===== src/rtl/rmii_fcs_check.sv =====
// rtl/rmii_fcs_check.sv - RMII receive framer with CRC-32 residue check and per-frame status.
// Optional FCS stripping via `RMII_FCS_STRIP_EN (4-byte delay line withholds the FCS).
module rmii_fcs_check #(
    parameter int MAX_LEN = 1522,
    parameter int LEN_W   = 11
) (
    input  logic             clk_i,
    input  logic             rst_i,
    input  logic             crs_dv_i,
    input  logic [1:0]       rxd_i,
    output logic [7:0]       data_o,
    output logic             valid_o,
    output logic             sof_o,
    output logic             frame_done_o,
    output logic             fcs_ok_o,
    output logic             align_err_o,
    output logic             long_err_o,
    output logic [LEN_W-1:0] len_o
);
    localparam logic [31:0] CRC_INIT    = 32'hFFFF_FFFF;
    localparam logic [31:0] CRC_RESIDUE = 32'hDEBB_20E3;

    typedef enum logic [1:0] {S_IDLE, S_PREAMBLE, S_DATA, S_DROP} state_t;

    state_t           r_state;
    logic             r_crs_dv_q;
    logic             r_seen01;
    logic             r_long;
    logic [31:0]      r_crc;
    logic [1:0]       r_phase;
    logic [5:0]       r_shift;
    logic [LEN_W-1:0] r_byte_cnt;

    logic [7:0]       w_byte;
    logic [31:0]      w_crc_next;
    logic [LEN_W-1:0] w_len;
    logic             w_len_ok;

    // Reflected CRC-32, wire order: rxd[0] then rxd[1].
    function automatic logic [31:0] crc_step(input logic [31:0] c, input logic [1:0] d);
        logic [31:0] n;
        n = c;
        for (int i = 0; i < 2; i++) begin
            if (n[0] ^ d[i])
                n = (n >> 1) ^ 32'hEDB8_8320;
            else
                n = n >> 1;
        end
        return n;
    endfunction

    assign w_byte     = {rxd_i, r_shift};
    assign w_crc_next = crc_step(r_crc, rxd_i);
    assign w_len_ok   = (r_byte_cnt >= LEN_W'(5));

`ifdef RMII_FCS_STRIP_EN
    logic [31:0] r_dl;
    assign w_len = (r_byte_cnt >= LEN_W'(4)) ? r_byte_cnt - LEN_W'(4) : '0;
`else
    assign w_len = r_byte_cnt;
`endif

    always_ff @(posedge clk_i) begin
        if (rst_i) begin
            r_state      <= S_IDLE;
            r_crs_dv_q   <= 1'b1;
            r_seen01     <= 1'b0;
            r_long       <= 1'b0;
            r_crc        <= CRC_INIT;
            r_phase      <= 2'd0;
            r_shift      <= '0;
            r_byte_cnt   <= '0;
            data_o       <= '0;
            valid_o      <= 1'b0;
            sof_o        <= 1'b0;
            frame_done_o <= 1'b0;
            fcs_ok_o     <= 1'b0;
            align_err_o  <= 1'b0;
            long_err_o   <= 1'b0;
            len_o        <= '0;
`ifdef RMII_FCS_STRIP_EN
            r_dl         <= '0;
`endif
        end else begin
            r_crs_dv_q   <= crs_dv_i;
            valid_o      <= 1'b0;
            sof_o        <= 1'b0;
            frame_done_o <= 1'b0;
            fcs_ok_o     <= 1'b0;
            align_err_o  <= 1'b0;
            long_err_o   <= 1'b0;
            len_o        <= '0;
            case (r_state)
                S_IDLE: begin
                    if (crs_dv_i && !r_crs_dv_q) begin
                        r_state  <= S_PREAMBLE;
                        r_seen01 <= (rxd_i == 2'b01);
                        r_long   <= 1'b0;
                    end
                end
                S_PREAMBLE: begin
                    if (!crs_dv_i) begin
                        r_state <= S_IDLE;
                    end else begin
                        case (rxd_i)
                            2'b00: ;
                            2'b01: r_seen01 <= 1'b1;
                            2'b11: begin
                                if (r_seen01) begin
                                    r_state    <= S_DATA;
                                    r_crc      <= CRC_INIT;
                                    r_phase    <= 2'd0;
                                    r_byte_cnt <= '0;
                                end else begin
                                    r_state <= S_DROP;
                                end
                            end
                            default: r_state <= S_DROP;
                        endcase
                    end
                end
                S_DATA: begin
                    if (!crs_dv_i) begin
                        r_state      <= S_IDLE;
                        frame_done_o <= 1'b1;
                        align_err_o  <= (r_phase != 2'd0);
                        fcs_ok_o     <= (r_crc == CRC_RESIDUE) && (r_phase == 2'd0) && w_len_ok;
                        len_o        <= w_len;
                    end else begin
                        r_crc   <= w_crc_next;
                        r_phase <= r_phase + 2'd1;
                        r_shift <= {rxd_i, r_shift[5:2]};
                        if (r_phase == 2'd3) begin
                            if (r_byte_cnt == LEN_W'(MAX_LEN)) begin
                                r_state    <= S_DROP;
                                r_long     <= 1'b1;
                                r_byte_cnt <= LEN_W'(MAX_LEN + 1);
                            end else begin
                                r_byte_cnt <= r_byte_cnt + LEN_W'(1);
`ifdef RMII_FCS_STRIP_EN
                                // A byte leaves only once four newer bytes exist behind it.
                                r_dl <= {r_dl[23:0], w_byte};
                                if (r_byte_cnt >= LEN_W'(4)) begin
                                    valid_o <= 1'b1;
                                    data_o  <= r_dl[31:24];
                                    sof_o   <= (r_byte_cnt == LEN_W'(4));
                                end
`else
                                valid_o <= 1'b1;
                                data_o  <= w_byte;
                                sof_o   <= (r_byte_cnt == '0);
`endif
                            end
                        end
                    end
                end
                S_DROP: begin
                    if (!crs_dv_i) begin
                        r_state <= S_IDLE;
                        if (r_long) begin
                            frame_done_o <= 1'b1;
                            long_err_o   <= 1'b1;
                            len_o        <= w_len;
                        end
                    end
                end
                default: r_state <= S_IDLE;
            endcase
        end
    end
endmodule


===== config.mk =====
export PLATFORM = ihp-sg13g2
export DESIGN_NAME = rmii_fcs_check
export DESIGN_NICKNAME = d
export VERILOG_FILES = /design/src/rtl/rmii_fcs_check.sv
export SDC_FILE = /design/constraint.sdc
export NUM_CORES = 1
export LEC_CHECK = 0
export BUFFER_PORTS_ARGS = -buffer_cell sg13g2_buf_2
export CAP_MARGIN = 20
export CORE_ASPECT_RATIO = 1.2
export CORE_UTILIZATION = 42
export DETAILED_ROUTE_END_ITERATION = 12
export PLACE_DENSITY = 0.64
export SYNTH_ARGS = -nofsm -noshare
export SYNTH_HDL_FRONTEND = slang
export SYNTH_SLANG_ARGS = --single-unit

===== constraint.sdc =====
create_clock -name clk_i -period 1.9 [get_ports clk_i]
set_input_delay 0.19 -clock clk_i [delete_from_list [all_inputs] [get_ports clk_i]]
set_output_delay 0.19 -clock clk_i [all_outputs]
set_load 0.005 [all_outputs]

===== ihp-sg13g2_excerpts/config.mk =====
# From ihp-sg13g2/config.mk (excerpt)
# The design's config.mk overrides what is set with ?=.
export DONT_USE_CELLS += \
sg13g2_lgcp_1 \
sg13g2_sighold \
sg13g2_slgcp_1 \
sg13g2_dfrbp_2
export MIN_ROUTING_LAYER    ?= Metal2
export MAX_ROUTING_LAYER    ?= Metal5

===== ihp-sg13g2_excerpts/tech.lef =====
# From ihp-sg13g2/lef/sg13g2_tech.lef (excerpt)
LAYER Metal1
  TYPE ROUTING ;
  DIRECTION HORIZONTAL ;
  PITCH 0.42 ;
  WIDTH 0.16 ;
END Metal1
LAYER Metal2
  TYPE ROUTING ;
  DIRECTION VERTICAL ;
  PITCH 0.48 ;
  WIDTH 0.20 ;
END Metal2
LAYER Metal3
  TYPE ROUTING ;
  DIRECTION HORIZONTAL ;
  PITCH 0.42 ;
  WIDTH 0.20 ;
END Metal3
LAYER Metal4
  TYPE ROUTING ;
  DIRECTION VERTICAL ;
  PITCH 0.48 ;
  WIDTH 0.20 ;
END Metal4
LAYER Metal5
  TYPE ROUTING ;
  DIRECTION HORIZONTAL ;
  PITCH 0.42 ;
  WIDTH 0.20 ;
END Metal5
# From ihp-sg13g2/lef/sg13g2_stdcell.lef (excerpt)
SITE CoreSite
  CLASS CORE ;
  SIZE 0.48 BY 3.78 ;
END CoreSite

===== ihp-sg13g2_excerpts/setRC.tcl =====
# From ihp-sg13g2/setRC.tcl (excerpt)
# kohm/um and pF/um, for estimates until the routed wires are extracted.
set_layer_rc -layer Metal2 -resistance 2.53519E-03 -capacitance 1.69121E-04
set_layer_rc -layer Metal3 -resistance 1.54329E-03 -capacitance 1.82832E-04
set_layer_rc -layer Metal4 -resistance 6.31424E-04 -capacitance 1.66454E-04
set_layer_rc -layer Metal5 -resistance 6.84051E-04 -capacitance 8.57431E-05
set_wire_rc -signal -resistance 2.07259E-03 -capacitance 1.73072E-04
set_wire_rc -clock -resistance 2.48603E-03 -capacitance 1.44812E-04

===== ihp-sg13g2_excerpts/cells.lib =====
/* An excerpt, not the whole library; the values are those that the flow read. It holds, for a
   selection of cell families, the type with the most instances after synthesis of run 1. Some cells
   of the worst setup path after synthesis of run 1 are included. Some of that path's arcs have
   their delay table, with only the index points near the path's slews and loads. Further tables are
   examples, with their first few index points only. Other cells, attributes and tables are omitted.
   */
/* ihp-sg13g2/lib/sg13g2_stdcell_typ_1p20V_25C.lib */
library (sg13g2_stdcell_typ_1p20V_25C) {
  delay_model : table_lookup;
  capacitive_load_unit (1,pf);
  leakage_power_unit : "1pW";
  time_unit : "1ns";
  voltage_unit : "1V";
  nom_temperature : 25;
  nom_voltage : 1.2;
  operating_conditions (sg13g2_stdcell_typ_1p20V_25C) {
    process : 1;
    temperature : 25;
    voltage : 1.2;
  }
  power_lut_template (POWER_7x7ds1) {
    variable_1 : input_transition_time;
    variable_2 : total_output_net_capacitance;
  }
  lu_table_template (TIMING_DELAY_7x7ds1) {
    variable_1 : input_net_transition;
    variable_2 : total_output_net_capacitance;
  }
  power_lut_template (passive_POWER_7x1ds1) {
    variable_1 : input_transition_time;
  }
  cell (sg13g2_a21oi_1) {
    area : 9.072;
    cell_leakage_power : 114.477;
    pin (Y) {
      direction : "output";
      function : "!((A1*A2)+B1)";
    }
    pin (A1) {
      direction : "input";
      capacitance : 0.00301392;
      rise_capacitance : 0.00298592;
      fall_capacitance : 0.00304192;
    }
    pin (A2) {
      direction : "input";
      capacitance : 0.00304949;
      rise_capacitance : 0.00309582;
      fall_capacitance : 0.00300316;
    }
    pin (B1) {
      direction : "input";
      capacitance : 0.00287829;
      rise_capacitance : 0.0029488;
      fall_capacitance : 0.00280779;
    }
  }
  cell (sg13g2_and2_1) {
    area : 9.072;
    cell_leakage_power : 137.61;
    pin (X) {
      direction : "output";
      function : "(A*B)";
      internal_power () {
        related_pin : "B";
        rise_power (POWER_7x7ds1) {
          index_1 ("0.0186, 0.0966");
          index_2 ("0.001, 0.0234");
          values ( \
            "0.00794628, 0.00835555", \
            "0.00769558, 0.00806195" \
          );
        }
      }
    }
    pin (A) {
      direction : "input";
      capacitance : 0.00254256;
      rise_capacitance : 0.00254437;
      fall_capacitance : 0.00254074;
    }
    pin (B) {
      direction : "input";
      capacitance : 0.00253612;
      rise_capacitance : 0.0025895;
      fall_capacitance : 0.00248274;
    }
  }
  cell (sg13g2_and4_1) {
    area : 14.5152;
    pin (X) {
      direction : "output";
      function : "(A*B*C*D)";
      timing () {
        related_pin : "D";
        timing_sense : positive_unate;
        timing_type : combinational;
        cell_rise (TIMING_DELAY_7x7ds1) {
          index_1 ("0.0186, 0.0966");
          index_2 ("0.001, 0.0234");
          values ( \
            "0.139669, 0.222515", \
            "0.167619, 0.250848" \
          );
        }
      }
    }
    pin (A) {
      direction : "input";
      capacitance : 0.00236977;
      rise_capacitance : 0.0023564;
      fall_capacitance : 0.00238314;
    }
    pin (B) {
      direction : "input";
      capacitance : 0.00249579;
      rise_capacitance : 0.00253026;
      fall_capacitance : 0.00246131;
    }
    pin (C) {
      direction : "input";
      capacitance : 0.00249119;
      rise_capacitance : 0.00253497;
      fall_capacitance : 0.00244741;
    }
    pin (D) {
      direction : "input";
      capacitance : 0.00249915;
      rise_capacitance : 0.00255237;
      fall_capacitance : 0.00244592;
    }
  }
  cell (sg13g2_buf_1) {
    area : 7.2576;
    cell_leakage_power : 110.317;
    pin (X) {
      direction : "output";
      function : "A";
    }
    pin (A) {
      direction : "input";
      capacitance : 0.00226339;
      rise_capacitance : 0.00229273;
      fall_capacitance : 0.00223405;
    }
  }
  cell (sg13g2_dfrbpq_1) {
    area : 48.9888;
    cell_leakage_power : 510.516;
    pin (Q) {
      direction : "output";
      function : "IQ";
      timing () {
        related_pin : "CLK";
        timing_sense : non_unate;
        timing_type : rising_edge;
        cell_rise (TIMING_DELAY_7x7ds1) {
          index_1 ("0.0186, 0.0966");
          index_2 ("0.001, 0.0234");
          values ( \
            "0.156312, 0.221556", \
            "0.193883, 0.259702" \
          );
        }
      }
    }
    pin (CLK) {
      direction : "input";
      capacitance : 0.00276968;
      rise_capacitance : 0.00296935;
      fall_capacitance : 0.00253673;
      internal_power () {
        rise_power (passive_POWER_7x1ds1) {
          index_1 ("0.0186, 0.0966");
          values ( \
            "0.0110468, 0.0106605" \
          );
        }
      }
    }
    pin (D) {
      direction : "input";
      capacitance : 0.00141962;
      rise_capacitance : 0.00140953;
      fall_capacitance : 0.00142972;
    }
    pin (RESET_B) {
      direction : "input";
      capacitance : 0.00508666;
      rise_capacitance : 0.00509659;
      fall_capacitance : 0.00507838;
    }
    ff (IQ,IQN) {
      clear : "RESET_B'";
      clocked_on : "CLK";
      next_state : "D";
    }
  }
  cell (sg13g2_nand2_1) {
    area : 7.2576;
    cell_leakage_power : 81.2456;
    pin (Y) {
      direction : "output";
      function : "!(A*B)";
    }
    pin (A) {
      direction : "input";
      capacitance : 0.00288593;
      rise_capacitance : 0.00292764;
      fall_capacitance : 0.00284422;
    }
    pin (B) {
      direction : "input";
      capacitance : 0.00297812;
      rise_capacitance : 0.00309603;
      fall_capacitance : 0.0028602;
    }
  }
  cell (sg13g2_nor3_1) {
    area : 9.072;
    pin (Y) {
      direction : "output";
      function : "!(A+B+C)";
      timing () {
        related_pin : "B";
        timing_sense : negative_unate;
        timing_type : combinational;
        cell_fall (TIMING_DELAY_7x7ds1) {
          index_1 ("0.0186, 0.0966");
          index_2 ("0.001, 0.0234, 0.039");
          values ( \
            "0.0273602, 0.0768107, 0.110157", \
            "0.0555303, 0.123415, 0.159222" \
          );
        }
      }
    }
    pin (A) {
      direction : "input";
      capacitance : 0.00301098;
      rise_capacitance : 0.00297013;
      fall_capacitance : 0.00305182;
    }
    pin (B) {
      direction : "input";
      capacitance : 0.00302226;
      rise_capacitance : 0.00301265;
      fall_capacitance : 0.00303188;
    }
    pin (C) {
      direction : "input";
      capacitance : 0.00289876;
      rise_capacitance : 0.00297618;
      fall_capacitance : 0.00282134;
    }
  }
  cell (sg13g2_xnor2_1) {
    area : 14.5152;
    pin (Y) {
      direction : "output";
      function : "!(A^B)";
      timing () {
        related_pin : "B";
        timing_sense : non_unate;
        timing_type : combinational;
        cell_rise (TIMING_DELAY_7x7ds1) {
          index_1 ("0.0186, 0.0966, 0.174, 0.3294, 0.6408");
          index_2 ("0.001, 0.0234, 0.039, 0.0648");
          values ( \
            "0.04714, 0.18021, 0.270233, 0.418857", \
            "0.0754391, 0.216223, 0.306536, 0.455278", \
            "0.0931871, 0.250497, 0.341779, 0.490536", \
            "0.117208, 0.310498, 0.410206, 0.56315", \
            "0.149833, 0.402467, 0.524303, 0.697577" \
          );
        }
      }
    }
    pin (A) {
      direction : "input";
      capacitance : 0.00562179;
      rise_capacitance : 0.00565498;
      fall_capacitance : 0.0055886;
    }
    pin (B) {
      direction : "input";
      capacitance : 0.00508831;
      rise_capacitance : 0.00510961;
      fall_capacitance : 0.00506701;
    }
  }
}

## The excerpt's cells in the synthesized netlist of run 1

Cells by type:

| library cell | count | area of all instances (µm²) |
|---|---|---|
| dfrbpq_1 | 81 | 3968.1 |
| nand2_1 | 31 | 225.0 |
| and2_1 | 26 | 235.9 |
| buf_1 | 24 | 174.2 |
| a21oi_1 | 21 | 190.5 |
| nor3_1 | 14 | 127.0 |
| xnor2_1 | 10 | 145.2 |
| and4_1 | 9 | 130.6 |
| types not in the excerpt (21) | 202 | 2058.7 |
| total | 418 | 7255.2 |

## Slew, load and delay along the worst setup path after synthesis of run 1

No wires, ideal clock.

| launch | value |
|---|---|
| path type | flip-flop to flip-flop |
| launch clock arrival | 0.0000 ns |

Arcs:

| library cell | pins | edge in and out | input slew (ns) | load capacitance (pF) | arc delay (ns) | output arrival (ns) |
|---|---|---|---|---|---|---|
| dfrbpq_1 | CLK->Q | rise->rise | 0.0000 | 0.0117 | 0.1785 | 0.1785 |
| xnor2_1 | B->Y | rise->rise | 0.0583 | 0.0394 | 0.2910 | 0.4695 |
| xnor2_1 | B->Y | rise->rise | 0.3485 | 0.0164 | 0.2543 | 0.7238 |
| buf_8 | A->X | rise->rise | 0.2129 | 0.0291 | 0.1388 | 0.8626 |
| and4_1 | D->X | rise->rise | 0.0368 | 0.0030 | 0.1536 | 1.0163 |
| nor3_1 | B->Y | rise->fall | 0.0390 | 0.0014 | 0.0358 | 1.0520 |

| at the end point | value |
|---|---|
| arrival | 1.0520 ns |
| required time | 1.7751 ns |
| slack | 0.7230 ns |

==> flow_metrics.py, run 1 <==
metrics = {
    "drt": {
        "metal2_length_um": 7100,
        "drt_wl_total_um": 12200,
        "drc": 0,
        "vias": 3231,
        "wl_metal4_um": 532,
        "drtAntennaViolNets": 0,
        "via_per_inst": 5.70,
        "dr.pass1.iters": 4,
        "wl_per_cell_um": 21.6,
        "drt_iter0_drc": 207,
        "routed-wl-metal3_um": 4600,
    },
    "timing": {
        "max_freq_mhz": 648,
        "finalClockSkew_ps": 19.3,
        "rsz0062_at_grt": "false",
        "setup_viol": 0,
        "relSlewSlack": 0.831,
        "finalHoldViolations": 0,
        "drv_fanout": 1,
        "report.final.slew_viol_count": 0,
        "fin_crit_sh": 0.812,
        "min_period_ps": 1540,
        "fin_tns_setup_ps": 0,
        "tightest_slew_ps": 424,
    },
    "clocking": {
        "numCtsBuffers": 17,
        "htreeDepth": 4,
        "cts.sinks": 81,
        "clkTransAtPathRegs_ps": 30,
        "cts_resized": 0,
        "cts_setup_buffers": 0,
        "insertion_delay_ps": 300,
        "clockBufferDepth": 2,
        "cts_tree": "built",
        "ctsRootBufferMaster": "buf_8",
        "ctsHoldBuffers": 0,
    },
    "setup_path": {
        "r2r_cells": 6,
        "cp_common_cell": "buf_1",
        "crit_cells": 6,
        "endpoint": "r_byte_cnt[5]",
        "timing.rr.end": "r_byte_cnt[5]",
        "crit_arrival_ps": 1730,
        "slowest_stage": "o21ai_1",
        "worstPathMaxFanout": 7,
        "worstPathCellList": "buf_1, nand4_1, o21ai_1, buf_1, nor2_1, mux2_1",
        "slowest_delay_ps": 430,
        "path_delay_family": "compound AO/OA/AOI/OAI gates",
        "cp-end-kind": "register",
        "path_buf_inv": 2,
        "critical_path_class": "register to register",
        "startpoint_type": "register",
        "required_ps": 2080,
        "r2r-start": "r_state[0]",
        "ff2ff_setup_slack_ps": 360,
        "startpoint": "r_state[0]",
    },
    "grt": {
        "grt_overflow": 0,
        "grt_pass1_vias": 3143,
        "grt_max_degree": 17,
        "grtUsageTotal": 0.0640,
        "grt_pass1_wl_um": 19900,
        "antenna_found_initial": 0,
    },
    "synth": {
        "synth.cell_area_mm2": 0.00726,
        "ys_seq_area_frac": 0.547,
        "ys_warn_count": 1,
        "ys_seq_elements": 81,
        "synth_xor_area_frac": 0.0360,
        "ys.flop_type": "dfrbpq_1",
        "synth_simple_gate_area_frac": 0.248,
        "synth_comb_area_leader": "simple AND/OR/NAND/NOR gates",
        "synth_compound_area_frac": 0.0812,
        "syn_avg_cell_area_um2": 17.4,
        "syn_inst": 418,
        "ys_types": 29,
        "muxShareOfSynthArea": 0.0375,
    },
    "flow_run": {
        "drv_cap": 0,
    },
    "placed_design": {
        "io_buffers": 29,
        "dp_hpwl_um": 9230,
        "dpl-instance-area_mm2": 0.00812,
        "gp_congestion": 0.436,
    },
    "die": {
        "num_rows": 37,
        "start_util": 0.434,
        "num_tap_cells": 0,
        "num_io_pins": 30,
        "die_w_um": 155,
        "core_mm2": 0.0167,
        "die-height_um": 179,
        "die_area_mm2": 0.0277,
    },
    "layout": {
        "mostFrequentLayoutCells": "dfrbpq_1 (81), tiehi (81), buf_1 (37)",
        "drive_above_1_share": 0.0811,
        "postLayoutCellArea_mm2": 0.00895,
        "syn_to_final_growth_pct": 23.4,
        "fin_nets": 559,
        "n_antenna_cell": 0,
    },
    "pwr": {
        "p_leak_nw": 530,
        "power_density_mw_per_mm2": 464,
        "ir_drop_v": 0.0105,
    },
    "min_path": {
        "min_path_cells": 3,
        "min_path_type": "input pin to register",
    },
    "outcome": {
        "violations": "max-fanout violations",
        "outcome": "finished with violations",
    },
}
-- metal layers --
layer / vias up / global-route usage / share of wire
Metal5: - / 0 / 0
Metal4: 0 / 0.000666 / 0.043
Metal3: 97 / 0.0833 / 0.38
Metal2: 1424 / 0.185 / 0.58
Metal1: 1710 / - / -
-- cell type report --
| class | instances | area [um^2] |
|---|---|---|
| fillers | 961 | 7760 |
| flip-flops and latches | 81 | 3970 |
| multi-input cells | 286 | 2920 |
| clock buffers | 17 | 749 |
| tie cells | 81 | 588 |
| repair buffers | 66 | 532 |
| inverters | 21 | 114 |
| clock inverters | 15 | 81.6 |
-- where the power goes --
group	switching, mW	total [mW]	internal (mW)
Combinational	0.0681	0.0906	0.0224
Clock	0.564	1.85	1.28
Sequential	0.00229	2.22	2.21
-- stage by stage --
stage	instances	util	setup WS, ps	hold slack [ps]	power, mW
2_1_floorplan	498	-	723	274	2.30
3_3_place_gp	535	0.486	326	288	2.32
3_5_place_dp	535	0.486	259	298	2.32
4_1_cts	567	0.536	357	114	4.19
5_1_grt	567	0.536	163	93.0	4.28
6_report	567	0.536	357	126	4.16
-- flip-flops by register name, summed over array words and instances, names as in the netlist, 2 cells and up --
| signal | flops |
|---|---|
| len_o | 11 |
| r_state | 2 |
| r_byte_cnt | 11 |
| r_crc | 32 |
| r_shift | 6 |
| r_phase | 2 |
| data_o | 8 |
-- cell usage after synthesis, types with 3 or more instances --
master | number | area share
nand3b_1 | 6 | 0.011
or2_1 | 18 | 0.023
a22oi_1 | 16 | 0.024
nand2b_1 | 5 | 0.0063
xor2_1 | 8 | 0.016
and4_1 | 9 | 0.018
nor4_1 | 17 | 0.026
nor2_1 | 19 | 0.019
nand2_1 | 31 | 0.031
dfrbpq_1 | 81 | 0.55
buf_1 | 24 | 0.024
o21ai_1 | 20 | 0.025
nor3_1 | 14 | 0.018
nand3_1 | 12 | 0.015
nand4_1 | 11 | 0.017
and2_1 | 26 | 0.033
mux2_1 | 15 | 0.038
inv_1 | 21 | 0.016
nor2b_1 | 21 | 0.026
a221oi_1 | 3 | 0.0060
xnor2_1 | 10 | 0.020
a21oi_1 | 21 | 0.026
-- worst register-to-register path, stage by stage (launching register included) --
cell and delay, ps:
dfrbpq_1 190, buf_1 140, nand4_1 310, o21ai_1 430, buf_1 190, nor2_1 50, mux2_1 120
-- cells by family after synthesis --
kind of cell	count (synthesis)
muxes	15
xor gates and xnor gates	18
other	1
buffers and inverters	50
AOI/OAI and AO/OA	60
DFF	81
and+or+nand+nor	193
-- worst min-delay path by stage --
stage | startpoint | endpoint | slack (ps)
floorplan | r_long | long_err_o | 270
global placement | r_byte_cnt[0] | len_o[0] | 290
detailed placement | r_shift[4] | r_shift[2] | 300
CTS | crs_dv_i | r_state[1] | 110
global route | crs_dv_i | r_state[1] | 90
finish | crs_dv_i | r_state[1] | 130
No activity file was read; power rests on OpenSTA's default activity.
==> run 2: changes to the inputs <==
--- a/config.mk
+++ b/config.mk
@@ -5,6 +5,7 @@
 export SDC_FILE = /design/constraint.sdc
 export NUM_CORES = 1
 export LEC_CHECK = 0
+export ABC_AREA = 1
 export BUFFER_PORTS_ARGS = -buffer_cell sg13g2_buf_2
 export CAP_MARGIN = 20
 export CORE_ASPECT_RATIO = 1.2
==> constraint.sdc (replaced) <==
create_clock -name clk_i -period 1.47 [get_ports clk_i]
set_input_delay 0.147 -clock clk_i [delete_from_list [all_inputs] [get_ports clk_i]]
set_output_delay 0.147 -clock clk_i [all_outputs]
set_load 0.005 [all_outputs]
==> flow_metrics.py, run 2 <==
metrics = {
    "die": {
        "die_area_mm2": 0.0271,
        "num_io_pins": 30,
        "num_rows": 37,
        "num_tap_cells": 0,
        "die_w_um": 153,
        "core_mm2": 0.0164,
        "start_util": 0.427,
        "die-height_um": 177,
    },
    "grt": {
        "grtUsageTotal": 0.0632,
        "grt_pass1_vias": 3142,
        "antenna_found_initial": 0,
        "grt_max_degree": 17,
        "grt_overflow": 0,
        "grt_pass1_wl_um": 19400,
    },
    "pwr": {
        "internal-power_mw": 5.00,
        "power_density_mw_per_mm2": 716,
        "p_sw_frac": 0.201,
        "pwr-share-comb": 0.103,
        "p_switching_mw": 1.26,
        "p_leak_nw": 524,
        "p_seq_frac": 0.514,
        "ir_drop_v": 0.0559,
        "clkPwrFrac": 0.383,
    },
    "layout": {
        "filler_cell_count": 950,
        "drive_above_1_share": 0.0973,
        "largest_register_ffs": 32,
        "top_register": "r_crc",
        "fin_nets": 588,
        "multi_input_area_mm2": 0.00263,
        "syn_to_final_growth_pct": 24.4,
        "postLayoutCellArea_mm2": 0.00875,
        "n_antenna_cell": 0,
        "fin_util": 0.532,
        "regArea_mm2": 0.00397,
        "mostFrequentLayoutCells": "dfrbpq_1 (81), tiehi (81), nand2_1 (75)",
        "top_regs": "r_crc: 32 flops, len_o: 11 flops, r_byte_cnt: 11 flops",
    },
    "setup_path": {
        "worstPathCellList": "inv_2, nor2_2, buf_1, inv_2, nor2_1, a21oi_2, buf_1, o21ai_1, a21oi_1",
        "crit_arrival_ps": 1490,
        "slowest_delay_ps": 240,
        "required_ps": 1640,
        "startpoint_type": "register",
        "r2r-start": "r_state[1]",
        "slowest_stage": "dfrbpq_1",
        "ff2ff_setup_slack_ps": 160,
        "worstPathMaxFanout": 7,
        "critical_path_class": "register to register",
        "startpoint": "r_state[1]",
        "r2r_cells": 9,
        "cp-end-kind": "register",
    },
    "clocking": {
        "htreeDepth": 4,
        "ctsRootBufferMaster": "buf_8",
        "cts_tree": "built",
        "cts_resized": 0,
        "cts.sinks": 81,
        "insertion_delay_ps": 300,
        "clkTransAtPathRegs_ps": 30,
        "ctsHoldBuffers": 0,
        "clockBufferDepth": 2,
        "cts_setup_buffers": 0,
        "numCtsBuffers": 17,
    },
    "placed_design": {
        "dp_hpwl_um": 8830,
        "dpl-instance-area_mm2": 0.00791,
        "place_ws_ps": 184,
        "gp_congestion": 0.436,
        "io_buffers": 29,
    },
    "synth": {
        "syn_inst": 444,
        "syn_avg_cell_area_um2": 15.8,
        "synth_common_cells": "dfrbpq_1 (81), nand2_1 (75), o21ai_1 (48)",
        "ys.flop_type": "dfrbpq_1",
        "ys_seq_elements": 81,
        "synth.most_common_cell": "dfrbpq_1",
        "ys_seq_area_frac": 0.565,
        "netlist.area_leader.share": 0.565,
        "ys_types": 23,
        "ys_warn_count": 1,
        "synth.cell_area_mm2": 0.00703,
        "yosysTopAreaCell": "dfrbpq_1",
        "netlist_top_cells_area": "dfrbpq_1 (56%), nand2_1 (7.7%), o21ai_1 (6.2%)",
    },
    "drt": {
        "dr.pass1.iters": 4,
        "vias": 3169,
        "drt_iter0_drc": 205,
        "wl_per_cell_um": 19.9,
        "drt_wl_total_um": 11800,
        "drc": 0,
        "drtAntennaViolNets": 0,
        "via_per_inst": 5.32,
    },
    "min_path": {
        "hp-start": "rxd_i[1]",
        "min_path_type": "input pin to register",
        "min_path_cells": 3,
    },
    "timing": {
        "fin_ws_ps": 156,
        "tightest_slew_ps": 280,
        "fin_crit_sh": 0.894,
        "rsz0062_at_grt": "false",
        "drv_fanout": 1,
        "hold_ws_ps": 87.0,
        "setup_viol": 0,
        "finalClockSkew_ps": 5.23,
        "finalHoldViolations": 0,
        "report.final.slew_viol_count": 0,
        "max_freq_mhz": 761,
        "relSlewSlack": 0.888,
        "min_period_ps": 1310,
        "fin_tns_setup_ps": 0,
    },
    "outcome": {
        "violations": "max-fanout violations",
        "outcome": "finished with violations",
    },
    "flow_run": {
        "drv_cap": 0,
    },
}
-- run 2: per-stage QoR --
stage	power, mW	instances
after floorplan	3.71	524
after global placement	3.86	564
after detailed placement	3.88	564
after CTS	6.31	596
after global routing	6.51	596
final	6.26	596
-- run 2: power by group through the flow --
stage	logic [mW]	clock network, mW	registers [mW]
floorplan	0.492	0	3.22
global route	0.738	2.54	3.23
CTS	0.642	2.45	3.22
finish	0.648	2.40	3.22
detailed placement	0.634	0	3.24
global placement	0.624	0	3.24
-- run 2: final cells by class --
type                       instances  share of cell area
inverter                          44              0.0280
multi-input combinational        298               0.300
tie                               81              0.0672
timing repair buffer              60              0.0558
clock inverter                    15             0.00934
clock buffer                      17              0.0857
sequential                        81               0.454
-- run 2: critical path: cells and delay by family (launching register included) --
kind | cells | cell delay, ps
simple gates | 2 | 180
compound gates | 3 | 240
flops | 1 | 240
buf+inv | 4 | 550
-- run 2: routing by layer --
layer,part of all wire,GRT usage,vias up,wire length (um)
Metal1,-,-,1727,-
Metal2,0.60,0.175,1410,7080
Metal3,0.39,0.0886,32,4610
Metal4,0.013,0.000513,0,152
Metal5,0,0,-,0
-- run 2: worst paths after layout --
path | to
setup reg to reg | r_byte_cnt[1]
hold reg to reg | data_o[0]
setup / recovery | r_byte_cnt[1]
hold / removal | data_o[7]
-- run 2: logic make-up after synthesis --
group                  Yosys count  synth area share
AO/OA/AOI/OAI                   91             0.118
AND/OR/NAND/NOR                188             0.216
buffers and inverters           64            0.0609
other                            1           0.00103
XOR/XNOR                        19            0.0392
flip-flops                      81             0.565
==> run 3: changes to the inputs <==
==> constraint.sdc (replaced) <==
create_clock -name clk_i -period 1.47 [get_ports clk_i]
set_input_delay 0.2205 -clock clk_i [delete_from_list [all_inputs] [get_ports clk_i]]
set_output_delay 0.2205 -clock clk_i [all_outputs]
set_load 0.005 [all_outputs]
==> flow_metrics.py, run 3 (synthesis gave the netlist of run 2 again) <==
metrics = {
    "outcome": {
        "outcome": "finished with violations",
        "violations": "max-fanout violations",
    },
    "die": {
        "num_rows": 37,
        "num_tap_cells": 0,
        "core_mm2": 0.0164,
        "die_area_mm2": 0.0271,
        "num_io_pins": 30,
        "die_w_um": 153,
        "start_util": 0.427,
        "die-height_um": 177,
    },
    "grt": {
        "grt_max_degree": 17,
        "grt_overflow": 0,
        "antenna_found_initial": 0,
        "grt_pass1_vias": 3136,
        "grtUsageTotal": 0.0615,
        "grt_pass1_wl_um": 19000,
    },
    "layout": {
        "mostFrequentLayoutCells": "dfrbpq_1 (81), tiehi (81), nand2_1 (75)",
        "top_regs": "r_crc: 32 flops, len_o: 11 flops, r_byte_cnt: 11 flops",
        "syn_to_final_growth_pct": 25.0,
        "top_register": "r_crc",
        "postLayoutCellArea_mm2": 0.00878,
        "largest_register_ffs": 32,
        "n_antenna_cell": 0,
        "fin_nets": 593,
        "drive_above_1_share": 0.0982,
    },
    "pwr": {
        "ir_drop_v": 0.0132,
        "finalPower_mw": 6.28,
        "power_density_mw_per_mm2": 715,
        "p_leak_nw": 529,
    },
    "clocking": {
        "cts_setup_buffers": 0,
        "clkTransAtPathRegs_ps": 30,
        "insertion_delay_ps": 290,
        "clockBufferDepth": 2,
        "cts_tree": "built",
        "htreeDepth": 4,
        "numCtsBuffers": 17,
        "ctsHoldBuffers": 0,
        "cts.sinks": 81,
        "ctsRootBufferMaster": "buf_8",
        "cts_resized": 0,
    },
    "setup_path": {
        "required_ps": 1640,
        "ff2ff_setup_slack_ps": 160,
        "r2r-start": "r_state[0]",
        "startpoint_type": "register",
        "crit_arrival_ps": 1480,
        "worstPathMaxFanout": 8,
        "r2r_cells": 8,
        "cp-end-kind": "register",
        "timing.rr.end": "r_crc[3]",
        "critical_path_class": "register to register",
    },
    "drt": {
        "wl_per_cell_um": 19.4,
        "vias": 3124,
        "drtAntennaViolNets": 0,
        "via_per_inst": 5.20,
        "drt_wl_total_um": 11600,
        "drt_iter0_drc": 148,
        "dr.pass1.iters": 4,
        "drc": 0,
    },
    "timing": {
        "fin_tns_setup_ps": 0,
        "tightest_slew_ps": 306,
        "finalHoldViolations": 0,
        "rsz0062_at_grt": "false",
        "finalClockSkew_ps": 3.49,
        "min_period_ps": 1310,
        "fin_ws_ps": 158,
        "drv_fanout": 1,
        "hold_ws_ps": 161,
        "fin_crit_sh": 0.893,
        "report.final.slew_viol_count": 0,
        "max_freq_mhz": 762,
        "setup_viol": 0,
        "relSlewSlack": 0.878,
    },
    "placed_design": {
        "dpl-instance-area_mm2": 0.00793,
        "gp_congestion": 0.442,
        "io_buffers": 29,
        "dp_hpwl_um": 8840,
        "place_ws_ps": 131,
    },
    "min_path": {
        "hp-start": "rxd_i[0]",
        "min_path_type": "input pin to register",
        "min_path_cells": 3,
        "whs_endpoint": "r_shift[4]",
    },
    "flow_run": {
        "drv_cap": 0,
    },
}
[run 3: where the power goes]
group	internal, mW	switching (mW)
Sequential	3.12	0.100
Combinational	0.230	0.423
Clock	1.66	0.747
Total	5.01	1.27
[run 3: cell type report]
class                   count  area, um^2
clock buffers              17         749
fillers                   922        7660
inverters                  44         245
flip-flops and latches     81        3970
multi-input cells         298        2630
tie cells                  81         588
clock inverters            15        81.6
repair buffers             65         526
[run 3: worst max-delay path by stage]
stage	startpoint	to	slack (ps)	cells after the start
after floorplan	rxd_i[1]	r_crc[26]	380	8
after global placement	crs_dv_i	r_byte_cnt[2]	170	8
after detailed placement	crs_dv_i	r_byte_cnt[5]	130	9
after CTS	r_state[0]	r_byte_cnt[5]	160	8
after global routing	r_state[0]	r_byte_cnt[3]	40	8
final	r_state[0]	r_crc[3]	160	8
[run 3: critical path, cell delays in order, from the launching register on]
cell and delay [ps]:
dfrbpq_1 250, nand2_1 120, nor2_1 120, nand2_1 140, nand2_2 50, buf_1 160
buf_1 210, o21ai_1 80, nand3_1 50
[run 3: per-layer routing]
metal	vias to the layer above	wire length (um)	global-route usage	part of all wire
Metal4	0	178	0	0.015
Metal3	48	4630	0.0862	0.40
Metal2	1343	6840	0.171	0.59
Metal5	-	0	0	0
Metal1	1733	-	-	-
[run 3: per-stage QoR]
step           cells   util
2_1_floorplan    524      -
3_3_place_gp     566  0.482
3_5_place_dp     566  0.482
4_1_cts          598  0.533
5_1_grt          601  0.534
6_report         601  0.534
